`config.mk`:
```
export PLATFORM = ihp-sg13g2
export DESIGN_NAME = axi_lite_reg_slave
export DESIGN_NICKNAME = d
export VERILOG_FILES = /design/src/rtl/axi_lite_pkg.sv /design/src/rtl/axi_lite_addr_decode.sv /design/src/rtl/axi_lite_reg_slave.sv
export SDC_FILE = /design/constraint.sdc
export NUM_CORES = 1
export LEC_CHECK = 0
export BUFFER_PORTS_ARGS = -buffer_cell sg13g2_buf_2
export CAP_MARGIN = 20
export CORE_MARGIN = 20
export CORE_UTILIZATION = 40
export CTS_BUF_LIST = sg13g2_buf_4 sg13g2_buf_8 sg13g2_buf_16
export DETAILED_ROUTE_END_ITERATION = 6
export PLACE_DENSITY = 0.61
export SLEW_MARGIN = 20
export SYNTH_ARGS = -nofsm -noshare
export SYNTH_HDL_FRONTEND = slang
export SYNTH_SLANG_ARGS = --single-unit
```
`constraint.sdc`:
```
create_clock -name aclk -period 1.64 [get_ports aclk]
set_input_delay 0.164 -clock aclk [delete_from_list [all_inputs] [get_ports aclk]]
set_output_delay 0.164 -clock aclk [all_outputs]
set_load 0.03 [all_outputs]
```
`src/rtl/axi_lite_pkg.sv`:
```
// Shared AXI4-Lite types for the register slave.
// Response codes, channel FSM states and bus widths.
package axi_lite_pkg;

  localparam int AXI_DATA_W = 32;
  localparam int AXI_STRB_W = 4;

  typedef enum logic [1:0] {
    OKAY   = 2'b00,
    EXOKAY = 2'b01,
    SLVERR = 2'b10,
    DECERR = 2'b11
  } axi_resp_t;

  typedef enum logic {
    W_IDLE,
    W_RESP
  } wr_state_t;

  typedef enum logic {
    R_IDLE,
    R_DATA
  } rd_state_t;

endpackage

```
`src/rtl/axi_lite_addr_decode.sv`:
```
// Maps a byte address onto a register index within the slave window.
// Bits [1:0] are ignored; addresses below the base are out of range.
module axi_lite_addr_decode import axi_lite_pkg::*; #(
  parameter int                ADDR_W    = 32,
  parameter int                NUM_REGS  = 4,
  parameter logic [ADDR_W-1:0] BASE_ADDR = '0,
  parameter int                IDX_W     = 2
) (
  input  logic [ADDR_W-1:0] addr,
  output logic              in_range,
  output logic [IDX_W-1:0]  index
);

  localparam logic [ADDR_W:0] SPAN = (ADDR_W+1)'(4 * NUM_REGS);

  logic [ADDR_W-1:0] offset;

  // Compare the offset one bit wider so a window at the top of the map cannot wrap.
  assign offset   = addr - BASE_ADDR;
  assign in_range = (addr >= BASE_ADDR) && ({1'b0, offset} < SPAN);
  assign index    = offset[IDX_W+1:2];

endmodule

```
`src/rtl/axi_lite_reg_slave.sv`:
```
// AXI4-Lite register bank slave with independent read and write FSMs.
// Define AXIL_REG_SLAVE_SLVERR_EN to answer out-of-range accesses with SLVERR.
module axi_lite_reg_slave import axi_lite_pkg::*; #(
  parameter int                ADDR_W    = 32,
  parameter int                NUM_REGS  = 4,
  parameter logic [ADDR_W-1:0] BASE_ADDR = '0
) (
  input  logic                       aclk,
  input  logic                       areset,
  input  logic [ADDR_W-1:0]          awaddr,
  input  logic                       awvalid,
  output logic                       awready,
  input  logic [AXI_DATA_W-1:0]      wdata,
  input  logic [AXI_STRB_W-1:0]      wstrb,
  input  logic                       wvalid,
  output logic                       wready,
  output logic [1:0]                 bresp,
  output logic                       bvalid,
  input  logic                       bready,
  input  logic [ADDR_W-1:0]          araddr,
  input  logic                       arvalid,
  output logic                       arready,
  output logic [AXI_DATA_W-1:0]      rdata,
  output logic [1:0]                 rresp,
  output logic                       rvalid,
  input  logic                       rready,
  output logic [NUM_REGS*32-1:0]     reg_q,
  output logic [NUM_REGS-1:0]        reg_wr
);

  localparam int IDX_W = (NUM_REGS > 1) ? $clog2(NUM_REGS) : 1;

`ifdef AXIL_REG_SLAVE_SLVERR_EN
  localparam axi_resp_t OOR_RESP = SLVERR;
`else
  localparam axi_resp_t OOR_RESP = OKAY;
`endif

  wr_state_t             w_state_q, w_state_d;
  logic                  aw_held_q, aw_held_d;
  logic                  w_held_q, w_held_d;
  logic [ADDR_W-1:0]     awaddr_q, awaddr_d;
  logic [AXI_DATA_W-1:0] wdata_q, wdata_d;
  logic [AXI_STRB_W-1:0] wstrb_q, wstrb_d;
  logic                  bvalid_q, bvalid_d;
  axi_resp_t             bresp_q, bresp_d;
  logic [NUM_REGS-1:0]   reg_wr_q, reg_wr_d;
  logic [31:0]           regs_q [NUM_REGS];
  logic [31:0]           regs_d [NUM_REGS];

  rd_state_t             r_state_q, r_state_d;
  logic [AXI_DATA_W-1:0] rdata_q, rdata_d;
  axi_resp_t             rresp_q, rresp_d;

  logic                  aw_hs, w_hs, ar_hs, commit;
  logic [ADDR_W-1:0]     wr_addr;
  logic [AXI_DATA_W-1:0] wr_data;
  logic [AXI_STRB_W-1:0] wr_strb;
  logic                  wr_in_range, rd_in_range;
  logic [IDX_W-1:0]      wr_idx, rd_idx;

  assign awready = !areset && (w_state_q == W_IDLE) && !aw_held_q;
  assign wready  = !areset && (w_state_q == W_IDLE) && !w_held_q;
  assign arready = !areset && (r_state_q == R_IDLE);

  assign aw_hs = awvalid && awready;
  assign w_hs  = wvalid && wready;
  assign ar_hs = arvalid && arready;

  // A channel arriving this cycle bypasses its holding register.
  assign wr_addr = aw_held_q ? awaddr_q : awaddr;
  assign wr_data = w_held_q ? wdata_q : wdata;
  assign wr_strb = w_held_q ? wstrb_q : wstrb;
  assign commit  = (w_state_q == W_IDLE) &&
                   (aw_held_q || aw_hs) && (w_held_q || w_hs);

  axi_lite_addr_decode #(
    .ADDR_W    (ADDR_W),
    .NUM_REGS  (NUM_REGS),
    .BASE_ADDR (BASE_ADDR),
    .IDX_W     (IDX_W)
  ) u_wr_dec (
    .addr     (wr_addr),
    .in_range (wr_in_range),
    .index    (wr_idx)
  );

  axi_lite_addr_decode #(
    .ADDR_W    (ADDR_W),
    .NUM_REGS  (NUM_REGS),
    .BASE_ADDR (BASE_ADDR),
    .IDX_W     (IDX_W)
  ) u_rd_dec (
    .addr     (araddr),
    .in_range (rd_in_range),
    .index    (rd_idx)
  );

  always_comb begin
    w_state_d = w_state_q;
    aw_held_d = aw_held_q;
    w_held_d  = w_held_q;
    awaddr_d  = awaddr_q;
    wdata_d   = wdata_q;
    wstrb_d   = wstrb_q;
    bvalid_d  = bvalid_q;
    bresp_d   = bresp_q;
    reg_wr_d  = '0;
    regs_d    = regs_q;
    unique case (w_state_q)
      W_IDLE: begin
        if (aw_hs) begin
          aw_held_d = 1'b1;
          awaddr_d  = awaddr;
        end
        if (w_hs) begin
          w_held_d = 1'b1;
          wdata_d  = wdata;
          wstrb_d  = wstrb;
        end
        if (commit) begin
          w_state_d = W_RESP;
          bvalid_d  = 1'b1;
          bresp_d   = wr_in_range ? OKAY : OOR_RESP;
          if (wr_in_range) begin
            reg_wr_d[wr_idx] = 1'b1;
            for (int b = 0; b < AXI_STRB_W; b++) begin
              if (wr_strb[b]) begin
                regs_d[wr_idx][8*b +: 8] = wr_data[8*b +: 8];
              end
            end
          end
        end
      end
      W_RESP: begin
        if (bready) begin
          w_state_d = W_IDLE;
          bvalid_d  = 1'b0;
          aw_held_d = 1'b0;
          w_held_d  = 1'b0;
        end
      end
      default: w_state_d = W_IDLE;
    endcase
  end

  // Reads sample regs_q, so a same-edge commit is seen only by the next read.
  always_comb begin
    r_state_d = r_state_q;
    rdata_d   = rdata_q;
    rresp_d   = rresp_q;
    unique case (r_state_q)
      R_IDLE: begin
        if (ar_hs) begin
          r_state_d = R_DATA;
          rdata_d   = rd_in_range ? regs_q[rd_idx] : '0;
          rresp_d   = rd_in_range ? OKAY : OOR_RESP;
        end
      end
      R_DATA: begin
        if (rready) begin
          r_state_d = R_IDLE;
        end
      end
      default: r_state_d = R_IDLE;
    endcase
  end

  always_ff @(posedge aclk) begin
    if (areset) begin
      w_state_q <= W_IDLE;
      aw_held_q <= 1'b0;
      w_held_q  <= 1'b0;
      awaddr_q  <= '0;
      wdata_q   <= '0;
      wstrb_q   <= '0;
      bvalid_q  <= 1'b0;
      bresp_q   <= OKAY;
      reg_wr_q  <= '0;
      regs_q    <= '{default: '0};
      r_state_q <= R_IDLE;
      rdata_q   <= '0;
      rresp_q   <= OKAY;
    end else begin
      w_state_q <= w_state_d;
      aw_held_q <= aw_held_d;
      w_held_q  <= w_held_d;
      awaddr_q  <= awaddr_d;
      wdata_q   <= wdata_d;
      wstrb_q   <= wstrb_d;
      bvalid_q  <= bvalid_d;
      bresp_q   <= bresp_d;
      reg_wr_q  <= reg_wr_d;
      regs_q    <= regs_d;
      r_state_q <= r_state_d;
      rdata_q   <= rdata_d;
      rresp_q   <= rresp_d;
    end
  end

  assign bvalid = bvalid_q;
  assign bresp  = bresp_q;
  assign rvalid = (r_state_q == R_DATA);
  assign rdata  = rdata_q;
  assign rresp  = rresp_q;
  assign reg_wr = reg_wr_q;

  for (genvar i = 0; i < NUM_REGS; i++) begin : g_reg_out
    assign reg_q[32*i +: 32] = regs_q[i];
  end

endmodule

```
==> run summary, run 1 <==
280 I/O pins were placed. The run gives 0 as the number of max-cap violations. The run gives 5.9% as the logic gate share of total power. Startpoint-to-endpoint class of the critical path: flop to flop. The final route contains 9,383 vias. VDD sags by at most 11,200 uV. The tools report the critical path endpoint category as a flop. The tools report the hold violation total from the final report as 0.

The final layout contains 1,784 nets. The analysis attributes to net switching a power of 2240 uW. The pin count of the biggest net entering global routing is 9, and the worst clock skew is 8.84 ps.

The logs give 40.9% for the starting density of the core and 1.62 uW for the leakage power total. The maximum operating frequency was 638 MHz. Data arrives at the worst endpoint at 1710 ps. The startpoint identified for the worst register-to-register timing path is aw_held_q$_SDFFE_PP0P_. The TritonCTS sink count is 235, and the number of max-fanout violations in the final report is 0. The run gives 25,500 um as the detailed-routing wirelength on Metal2. The flow ran to the end, and the final reports show no timing, DRC or antenna violations.

The endpoint identified for the worst register-to-register timing path is reg_q[29]$_SDFFE_PP0P_. The maximum net fanout on the critical path works out to 8. Timing analysis after detailed placement gives a worst setup slack of 33.6 ps. After the first detailed-routing iteration, the DRC count stood at 424.

The number of different library cells used by synthesis comes to 32. For the pin with the worst max-slew slack, the measured transition is 395 ps. The logs give 53.6% for the core occupancy in the finished layout and 1790 ps for the worst endpoint required time. For the number of nets with antenna violations after detailed routing, the log shows 0. The run gives 25,100 um as the total Metal3 wirelength after detailed routing.

For the count of warnings emitted by yosys, the log shows 1. After detailed placement, the design holds a cell count of 1,631. The antenna diode count is 0. The synthesized design contains 235 register bits. The routed design has 51,200 um of wire.

The die span in y is 268 um, and the placer congestion estimate is 0.602. The run gives 0 as the total of endpoints with negative setup slack in the final report. The number of well taps was 0; the layout cell share with drive strength beyond 1 was 22.7%.

The wire length of the first global-routing pass is 76,000 um. Setup repair after global routing left no endpoint under its margin. For this run, the detailed router's first-pass iteration total came to 5. The cell area after synthesis is 20,800 um^2.

For the worst flop-to-flop path, the logic depth is 9. The total overflow left after global routing is 0. The tools report the via count of the first global-routing pass as 10,000. For the internal power contribution, the log shows 11,500 uW. In the synthesized netlist, the number of instances is 1,085. In this run the most critical hold path is launched from wstrb[0].

The worst setup path is launched from a flop. The worst hold path depth is 3. The reg-to-reg setup timing slack was 70 ps; the register clock-pin slew on the reported worst setup and hold paths was 30 ps. The power density over the cells came out at 507 nW/um^2. The routed wire length per instance is 30.5 um. The tree is rooted in a sg13g2_buf_8. X dimension of the die: 268 um.

The tools report the destination of the worst hold path as wstrb_q[0]$_SDFFE_PP0P_. In this run the worst hold path is classified as input pin to flop. Global routing consumed, over all layers together, 9.19% of the routing resources. Number of buffers on the longest clock path: 3.

For the worst-skew pair, the clock arrives at the later sink with an insertion delay of 290 ps. The final max-slew violation count was 0; the power share of the clock group was 36.7%. Number of non-filler instances in the completed layout: 1,678.

For the sum of Metal4 wire segment lengths after detailed routing, the log shows 577 um. The count of buffers inserted at the top-level ports is 271. Dividing the detail-routed via count by the number of cells gives 5.59. The final worst-path cycle share works out to 95.6%. The sequential share of the synthesized area is 55.4%, and the remaining routing DRC violations is 0. Of the total power, registers draw 57.4%. The synthesized area per cell was 19.1 um^2.

The half-perimeter wire length after detailed placement was 40,700 um; the number of antenna violations at the first check in global routing was 0. The layout-stage area growth over the synthesis result works out to 30.9%. After routing, the total negative slack on setup checks comes to 0 ps. The area of the placeable core was 50,700 um^2; the time the worst path needs with I/O delays and setup was 1570 ps.

In this run, CTS created clock tree buffers numbering 39. Net switching is 16.3% of the power. The run gives 72.0 ps as the smallest setup slack after layout. TritonCTS built the clock tree. The site row count is 59. The die covers 71,700 um^2. For the number of H-tree branching levels, the log shows 3. The worst pin sits at a relative slew slack of 84.3%.
routing by layer:
metal	up-vias	part of all wire, %	track usage [%]
Metal5	-	0	0
Metal3	92	49	16.2
Metal1	5007	-	-
Metal4	0	1.1	0
Metal2	4284	50	21.0
sequential cells by signal (all words and copies together), names as in the netlist:
| name | count |
|---|---|
| wdata_q | 32 |
| aw_held_q | 1 |
| awaddr_q | 30 |
| rdata | 32 |
| reg_q | 128 |
| w_state_q | 1 |
| bvalid | 1 |
| reg_wr | 4 |
| wstrb_q | 4 |
| w_held_q | 1 |
| rvalid | 1 |
cells in the mapped netlist:
cell	number	share of area [%]
sg13g2_nor4_1	14	0.73
sg13g2_a22oi_1	4	0.21
sg13g2_buf_2	19	0.83
sg13g2_buf_16	1	0.22
sg13g2_nand2b_1	12	0.52
sg13g2_tielo	1	0.035
sg13g2_a221oi_1	128	8.9
sg13g2_nor3_1	4	0.17
sg13g2_buf_1	70	2.4
sg13g2_and3_1	2	0.12
sg13g2_or2_1	5	0.22
sg13g2_or3_1	1	0.061
sg13g2_mux2_1	32	2.8
sg13g2_and2_1	36	1.6
sg13g2_nand4_1	2	0.10
sg13g2_or4_1	21	1.5
sg13g2_a21o_1	35	2.1
sg13g2_mux4_1	32	5.9
sg13g2_dfrbpq_1	235	55
sg13g2_o21ai_1	3	0.13
sg13g2_nand3b_1	3	0.18
sg13g2_tiehi	1	0.035
sg13g2_nor2_1	44	1.5
sg13g2_nor3_2	2	0.16
sg13g2_a21oi_1	76	3.3
sg13g2_buf_8	11	1.2
sg13g2_inv_1	133	3.5
sg13g2_nand3_1	1	0.044
sg13g2_nor2b_1	4	0.17
sg13g2_nand2_1	146	5.1
sg13g2_buf_4	2	0.14
sg13g2_nor4_2	5	0.52
power by group through the flow:
stage	sequential, uW	clock, uW	combinational (uW)
final	7900	5060	820
after floorplan	7960	0	543
after global routing	7910	5310	904
after global placement	7970	0	790
after CTS	7900	5110	799
after detailed placement	7970	0	797
critical path, cell delays in order, from the launching register on:
cell             delay [ps]
sg13g2_dfrbpq_2         200
sg13g2_or4_1            220
sg13g2_nor3_2            80
sg13g2_a22oi_1          140
sg13g2_buf_8            120
sg13g2_buf_4             80
sg13g2_buf_1             90
sg13g2_or4_1            230
sg13g2_buf_4            120
sg13g2_a221oi_1         140
area by class of cell:
type                            instances  area (um^2)
Timing Repair Buffer                  417         3990
Multi-Input combinational cell        612         7510
Inverter                              133          724
Clock buffer                           42         1710
Sequential cell                       235        11500
Tie cell                              239         1730
Fill cell                            2829        23600
worst max-delay path by stage:
stage | slack, ps | from | end
CTS | 10 | awaddr_q[8]$_SDFFE_PP0P_ | reg_q[74]$_SDFFE_PP0P_
global placement | 70 | awaddr[14] | reg_q[119]$_SDFFE_PP0P_
detailed placement | 30 | awaddr[14] | reg_q[54]$_SDFFE_PP0P_
global route | 0.2 | aw_held_q$_SDFFE_PP0P_ | reg_q[74]$_SDFFE_PP0P_
finish | 70 | aw_held_q$_SDFFE_PP0P_ | reg_q[29]$_SDFFE_PP0P_
floorplan | 210 | aw_held_q$_SDFFE_PP0P_ | reg_q[39]$_SDFFE_PP0P_
cell usage in the layout, fill, tap and decap left out, types with 3 or more instances in the layout:
cell type,synthesis,layout
sg13g2_nor4_2,5,6
sg13g2_a221oi_1,128,128
sg13g2_tiehi,1,235
sg13g2_mux4_1,32,32
sg13g2_buf_2,19,291
sg13g2_nand2b_1,12,12
sg13g2_a22oi_1,4,4
sg13g2_nand2_1,146,146
sg13g2_a21oi_1,76,76
sg13g2_tielo,1,4
sg13g2_nor2b_1,4,4
sg13g2_a21o_1,35,35
sg13g2_o21ai_1,3,3
sg13g2_mux2_1,32,32
sg13g2_buf_1,70,87
sg13g2_inv_1,133,133
sg13g2_nand3b_1,3,3
sg13g2_or4_1,21,21
sg13g2_buf_4,2,22
sg13g2_and2_1,36,36
sg13g2_or2_1,5,5
sg13g2_buf_16,1,33
sg13g2_buf_8,11,26
sg13g2_dfrbpq_1,235,234
sg13g2_nor4_1,14,13
sg13g2_nor3_1,4,4
sg13g2_nor2_1,44,44
per-stage QoR:
| step | power, uW | instance area, um^2 | hold slack, ps |
|---|---|---|---|
| after floorplan | 8500 | 22500 | 270 |
| after global placement | 8760 | 25400 | 285 |
| after detailed placement | 8760 | 25400 | 290 |
| after CTS | 13800 | 27100 | 21.0 |
| after global routing | 14100 | 27200 | 16.0 |
| final | 13800 | 27200 | 49.2 |
repair_timing:
item | in CTS | in global routing
setup buffers | 0 | 5
setup endpoints to repair | 0 | 110
hold buffers | 0 | 0
gates resized for setup | 0 | 8
cell families (layout without fill, tap and decap cells):
logic type	Yosys count	in the layout	synth area share, %
flip-flops	235	235	55.4
multiplexers	64	64	8.67
AO/OA/AOI/OAI	246	246	14.7
buffers and inverters	236	592	8.37
other	2	239	0.0699
AND/OR/NAND/NOR	302	302	12.7
(Power assumes the default switching activity.)
==> run 2, diff against run 1 <==
ABC_AREA = 1   (was unset)
PLACE_DENSITY = 0.6   (was 0.61)
==> run 2 against run 1 <==
Compared with the run above: critical path depth grew 5; clock skew shrank 1.2 ps; critical endpoint is now reg_q[82]$_SDFFE_PP0P_; via count grew 28%; synthesized cell count grew 44%; first-iteration DRC count grew 74%; worst hold slack gained 32 ps; power grew 2.3%; largest power group unchanged; die area grew 9.2%; sequential cell count is the same; worst setup slack gained 71 ps.
==> run summary, run 2 <==
The run finished with clean final reports. The synthesized design spends more area on one cell type than any other, namely sg13g2_dfrbpq_1. At the worst endpoint, the arrival time is 1660 ps. The clock network is responsible for 36.1% of the overall power. The worst reg2reg path startpoint was aw_held_q$_SDFFE_PP0P_.

For this run, design rule violations remaining after detail routing come to 0. Registers are responsible for 56.4% of the overall power. The number of antenna violations at the first check in global routing is 0. The cell with the largest stage delay on the worst path is sg13g2_dfrbpq_1. Routability-driven placement finished with a final weighted congestion of 0.563. Of the total power, combinational logic draws 7.5%. For the half-perimeter wire length after detailed placement, the log shows 49,100 um. In this run the remaining antenna-violating nets after routing total 0. In the detailed route, the total length drawn on Metal3 is 27,000 um.

Clock latency on the worst-skew pair, taken at its later pin, is 300 ps. The path with the worst hold slack has its endpoint at awaddr_q[8]$_SDFFE_PP0P_. After synthesis, flip-flops and latches occupy 50.0% of the total area.

The worst register-to-register path has a depth of 14. The layout cell share with drive strength beyond 1 works out to 18.8%. Leaving out fill and tap cells, the most frequent cell in the layout is sg13g2_nand2_1.

The startpoint-to-endpoint class of the critical path was flop to flop. The combined global-route utilization of all metal layers was 9.90%; the time the worst path needs with I/O delays and setup was 1500 ps. The tools report the element type at the critical path start as a flop. Dividing total power by cell area gives a power density of 474 nW/um^2. The floorplan step defined a die boundary enclosing 78,300 um^2. The internal power contribution came out at 11,600 uW. The antenna diode count is 0. The register with the most flip-flops in the layout has 128 of them.

The overall routed net length is 59,900 um. Counting instances in the post-synthesis netlist gives the leading cell types as sg13g2_nand2_1, sg13g2_dfrbpq_1, sg13g2_a21oi_1. For the sum of Metal4 wire segment lengths after detailed routing, the log shows 1690 um. At the pin with the least slew margin, the transition time is 378 ps. TritonCTS built the clock tree.

The cell sitting at the root of the clock tree is a sg13g2_buf_8. Synthesis handed over a netlist of 1,557 instances. After detailed routing, the wire length on Metal2 is 31,200 um. For the count of warnings emitted by yosys, the log shows 1.

The tools report the critical path endpoint category as a flop. The tools report the leakage power total as 1.80 uW. Entering global routing, the biggest net connects 9 pins.

Register clock-pin slew on the reported worst setup and hold paths: 30 ps. The die span in y is 280 um, and the setup TNS after final layout is 0 ps. Summed over all layers, the global routing overflow is 0.

The area growth from synthesis to layout is 29.3%. The tools report the maximum operating frequency as 668 MHz. The pre-antenna-repair detailed-routing pass consisted of 5 iterations. The final route contains 12,000 vias. The tools report the net load switching power as 2520 uW. For the number of max-fanout violations in the final report, the log shows 0. Smallest setup slack after layout: 143 ps.

In this run the number of H-tree levels came out at 3. The delay of the slowest cell on the worst path works out to 220 ps. Walking the worst path, the cells encountered are inv_1 -> nor2_1 -> nand2_1 -> nor2_1 -> nand2_1 -> nor2b_1 -> nor2_1 -> nor2_2 -> buf_8 -> buf_1 -> nand3_1 -> buf_4 -> nand2b_1 -> nor2b_1.

The floorplan has 62 rows. The first global-routing pass estimated 89,200 um of wire. In this run the count of I/O pins placed on the die edge is 280.

Setup violations remaining at the end of the flow were counted as 0. The most common cell in the synthesized netlist is sg13g2_nand2_1. After filler insertion, the fill cell instance count of the layout stands at 3,294.

During tapcell insertion the tool placed 0 well taps. In the finished design, the share of the clock period the worst path needs comes to 91.3%. The worst max-slew margin expressed relative to the limit came out at 84.9%.

The mapped netlist covers 23,000 um^2. The worst min-delay path startpoint was awaddr[8]. The worst voltage drop across the vdd grid is 11,300 uV. Signal routing reaches up to Metal5. The min-delay analysis places its worst path in the category input pin to flop. The cell that appears most often on the critical path is sg13g2_nor2_1.

On the final layout, the worst hold slack is 81.7 ps. For the number of CTS-inserted buffers, the log shows 39. The endpoint of the worst-slack reg-to-reg timing path is reg_q[82]$_SDFFE_PP0P_. Number of violations reported at the end of detailed-routing iteration 0: 736. The TritonCTS sink count was 235; the number of register bits inferred by synthesis was 235. In this run switching power makes up 17.9% of total power.

The area share of the largest cell type after synthesis is 50.0%. The hold violation total from the final report came out at 0. The worst clock skew is 7.68 ps.

The multi-input combinational cell area was 9760 um^2. The tools report the sequential standard cell area as 11,500 um^2. The routed wire length per instance is 27.1 um, and the number of max-cap violations is 0. Input and output buffers added on the ports amount to 271. In this run the register-to-register setup slack is 140 ps. The synthesized netlist contains 27 unique library cells. STA puts the critical path data required time at 1800 ps.

The run gives 0 as the final max-slew violation count. Total power for the finished layout comes to 14,100 uW. Yosys attributes the largest share of cell area to sg13g2_dfrbpq_1, sg13g2_nand2_1, sg13g2_a21oi_1, sg13g2_nand4_1, sg13g2_o21ai_1. Averaged over all synthesized cells, the footprint is 14.8 um^2. At the end of the flow, the number of nets in the layout was 2,315.

The post-placement worst setup slack is 19.2 ps, and the area of the placeable core is 56,100 um^2. Counting instances, the worst hold path has a depth of 3. The top cell types in the final layout, fill and taps aside, are sg13g2_nand2_1, sg13g2_buf_2, sg13g2_dfrbpq_1, sg13g2_tiehi, sg13g2_buf_1. Dividing the detail-routed via count by the number of cells gives 5.45. Once the floorplan was initialized, standard cells occupied 41.0% of the core. The primary flip-flop cell chosen by synthesis mapping is sg13g2_dfrbpq_1.

For the core occupancy in the finished layout, the log shows 53.0%. In this run the worst path has a maximum fanout of 7. The run gives 3 as the number of buffers on the longest clock path. The tools report the via count of the first global-routing pass as 12,500. From left edge to right edge, the die measures 280 um.
==> run 2: how the worst max path moves through the flow <==
stage | to | startpoint | slack (ps) | depth (start not counted)
final | reg_q[82]$_SDFFE_PP0P_ | aw_held_q$_SDFFE_PP0P_ | 140 | 14
after global routing | reg_q[62]$_SDFFE_PP0P_ | aw_held_q$_SDFFE_PP0P_ | -0.8 | 10
after CTS | reg_q[12]$_SDFFE_PP0P_ | aw_held_q$_SDFFE_PP0P_ | 20 | 13
after detailed placement | reg_q[14]$_SDFFE_PP0P_ | awaddr[17] | 20 | 13
after global placement | reg_q[15]$_SDFFE_PP0P_ | awaddr[9] | 30 | 13
after floorplan | wdata_q[0]$_SDFFE_PP0P_ | w_held_q$_SDFFE_PP0P_ | 340 | 7
==> run 2: what timing repair did <==
item	CTS	global route
hold buffers	1	0
resized for setup	0	5
hold endpoints to repair	1	0
setup endpoints to repair	0	114
setup buffers	0	4
==> run 2: area by class of cell <==
class / count / share of cell area [%]
Inverter: 82 / 1.54
Clock buffer: 42 / 5.74
Tie cell: 239 / 5.83
Sequential cell: 235 / 38.7
Timing Repair Buffer: 508 / 15.4
Multi-Input combinational cell: 1103 / 32.8
==> run 2: kinds of logic after synthesis <==
family / Yosys count / share of synthesized area, %
and+or+nand+nor: 798 / 29.5
buffers and inverters: 217 / 7.61
DFF: 235 / 50.0
other: 2 / 0.0631
AOI/OAI and AO/OA: 305 / 12.8
==> run 2: worst max-delay path, delay by kind of cell, from the launching register on <==
family,cells,cell delay (ps)
buffers and inverters,4,390
DFF,1,220
and+or+nand+nor,10,760
==> run 2: routing by layer <==
| metal | up-vias | track usage, % |
|---|---|---|
| Metal3 | 229 | 16.2 |
| Metal4 | 7 | 0.264 |
| Metal5 | - | 0 |
| Metal2 | 5356 | 23.9 |
| Metal1 | 6448 | - |
==> run 2: power groups by stage <==
stage                     Sequential, uW  Combinational [uW]  Clock (uW)
final                               7950                1050        5090
after floorplan                     8010                 601           0
after detailed placement            8020                1020           0
after global placement              8020                1000           0
after global routing                7960                1180        5390
after CTS                           7950                1030        5140
==> run 2: per-stage QoR <==
stage	instance area (um^2)	cells
after floorplan	24700	1794
after global placement	27900	2160
after detailed placement	28000	2162
after CTS	29700	2205
after global routing	29800	2209
final	29800	2209
==> run 3, diff against run 2 <==
clock period = 1.8 ns   (was 1.64 ns; I/O delays follow)
==> run 3 against run 2 <==
Compared with the run above: non-clock buffer count decreased by 18; cell area is 1.1% lower; routed wire length hardly changed; register-to-register slack hardly changed; worst hold slack got worse by 19 ps; first-iteration DRC count shrank 25%; utilization is 0.58 points lower; combinational power down 11%; clock skew decreased by 2.4 ps; largest power group unchanged; sequential share of layout area up 0.43 points; die area is the same.
==> run summary, run 3 (synthesis results as in run 2) <==
The pin slew with the least headroom to its limit is 399 ps, and the worst endpoint required time is 1980 ps. The number of max-cap violations is 0, and the layout cell share with drive strength beyond 1 is 18.2%. The critical path is of the flop to flop type. Post-route worst hold slack: 63.1 ps. The worst pin sits at a relative slew slack of 84.1%. The detail route stage leaves a number of antenna-violating nets equal to 0. The clock tree synthesis step divided the H-tree into 3 levels. The pre-antenna-repair detailed-routing pass consisted of 4 iterations. The element type at the critical path start was a flop. The remaining routing DRC violations is 0.

The worst path uses 91.3% of the clock period. The die span in y was 280 um. For the worst path arrival time, the log shows 1820 ps.

The flow ran to the end, and the final reports show no timing, DRC or antenna violations. The run gives 12,400 as the via count of the first global-routing pass. The register clock-pin slew on the reported worst setup and hold paths was 30 ps; the final max-slew violation count was 0.

Ratio of routed vias to standard cells: 5.52. The cell with the largest stage delay on the worst path is sg13g2_inv_1. The combined global-route utilization of all metal layers is 9.86%, and the number of top-level design ports is 280. Setup total negative slack on the finished layout was measured at 0 ps.

The hold violation total from the final report is 0. The delay of the slowest cell on the worst path came out at 230 ps. The placer congestion estimate is 0.561, and the maximum net fanout on the critical path is 8.

The finished cells cover 29,400 um^2. The time the worst path needs with I/O delays and setup is 1640 ps. The starting density of the core is 41.0%.

The leading cell type in the layout, fill and taps excluded was sg13g2_nand2_1. The number of antenna violations at the first check in global routing was 0. The tools report the buffer type at the clock tree root as sg13g2_buf_8.

Summed over all layers, the global routing overflow is 0. After detailed routing, the average wire length per cell comes to 27.3 um. TritonCTS built the clock tree.

The logs give 18,400 uV for the worst voltage drop across the vdd grid and 3,324 for the number of fillers in the final layout. The critical path endpoint category was a flop. Clock tree synthesis inserted a total of 39 buffers. The latest clock arrival within the worst-skew pair is 290 ps, and the layout-stage area growth over the synthesis result is 27.9%. The wire length of the first global-routing pass is 88,800 um.

The tools report the leakage power total as 1.81 uW. Broken down by cell family, the worst path's largest delay share belongs to buffers and inverters. Area of the placeable core: 56,100 um^2. The number of well taps is 0, and the die area is 78,300 um^2. For the final database, setup skew stands at 5.27 ps.

The sum of buffers and inverters on the critical path is 4. Walking the worst path, the cells encountered are buf_1 -> nor2_1 -> a21oi_1 -> nand2_1 -> inv_1 -> buf_2 -> buf_2 -> nand4_1 -> nand2_1 -> nor2b_1. The run gives 0 as the antenna diode count. The number of buffers on the longest clock path is 3.

The run gives 48,800 um as the half-perimeter wire length after detailed placement. The register with the most flip-flops in the layout has 128 of them. For this block, wires on Metal2 add up to 31,300 um. The library cells used most frequently in the layout, excluding fill and tap cells, are sg13g2_nand2_1, sg13g2_buf_2, sg13g2_dfrbpq_1, sg13g2_tiehi, sg13g2_buf_1. Worst min-delay path category: input pin to flop. For the number of max-fanout violations in the final report, the log shows 0. The TritonCTS sink count came out at 235. During placement, the flow inserted port buffers numbering 271. Setup violations remaining at the end of the flow were counted as 0. Derived from the worst setup path, the maximum achievable clock frequency is 609 MHz. The overall routed net length is 59,900 um, and the via total after detailed routing is 12,100. Pin count of the biggest net entering global routing: 9. For the sum of Metal4 wire segment lengths after detailed routing, the log shows 1480 um. The initialized floorplan defines 62 standard-cell rows. From left edge to right edge, the die measures 280 um.

Setup repair after global routing left no endpoint under its margin. For the total power consumption of the routed design, the log shows 12,800 uW. The number of nets in the final layout was 2,297. The tools report the total Metal3 wirelength after detailed routing as 27,100 um. Number of violations reported at the end of detailed-routing iteration 0: 549. Power density over the cells: 436 nW/um^2. After detailed placement, the total cell area comes to 27,700 um^2.
[run 3: worst paths after layout]
kind | depth (start not counted) | slack, ps | from | end
worst max-delay path | 10 | 160 | aw_held_q$_SDFFE_PP0P_ | reg_q[81]$_SDFFE_PP0P_
worst min-delay path | 2 | 60 | areset | w_held_q$_SDFFE_PP0P_
worst max register to register | 10 | 160 | aw_held_q$_SDFFE_PP0P_ | reg_q[81]$_SDFFE_PP0P_
worst min register to register | 2 | 280 | awaddr_q[16]$_SDFFE_PP0P_ | awaddr_q[16]$_SDFFE_PP0P_
[run 3: worst register-to-register path, delay by kind of cell (launching register included)]
kind | cells | stage delay, ps
compound gates | 1 | 120
simple gates | 5 | 480
flops | 1 | 220
buf+inv | 4 | 710
[run 3: per-layer routing]
metal	up-vias	global-route usage, %	part of all wire, %
Metal1	6403	-	-
Metal2	5464	23.8	52
Metal3	222	16.2	45
Metal4	0	0.171	2.5
Metal5	-	0	0
[run 3: area by class of cell]
type,instances,area (um^2),share of cell area (%)
Sequential cell,235,11500,39.1
Multi-Input combinational cell,1103,9740,33.1
Timing Repair Buffer,490,4290,14.6
Tie cell,239,1730,5.89
Clock buffer,42,1710,5.81
Inverter,82,459,1.56
[run 3: power by group]
group / internal, uW / switching, uW
Combinational: 275 / 657
Clock: 3030 / 1620
Sequential: 7220 / 25.4
[run 3: stage by stage]
| stage | util, % | setup slack [ps] | instances |
|---|---|---|---|
| floorplan | - | 498 | 1794 |
| global placement | 49.3 | 104 | 2144 |
| detailed placement | 49.3 | -15.8 | 2146 |
| CTS | 52.4 | 43.8 | 2189 |
| global route | 52.5 | 24.5 | 2191 |
| finish | 52.5 | 157 | 2191 |
[run 3: repair_timing]
| item | in CTS | in global routing |
|---|---|---|
| gates resized for setup | 0 | 1 |
| setup buffers | 0 | 2 |
| endpoints found under the hold margin | 1 | 0 |
| hold buffers | 1 | 0 |
| endpoints found under the setup margin | 0 | 13 |
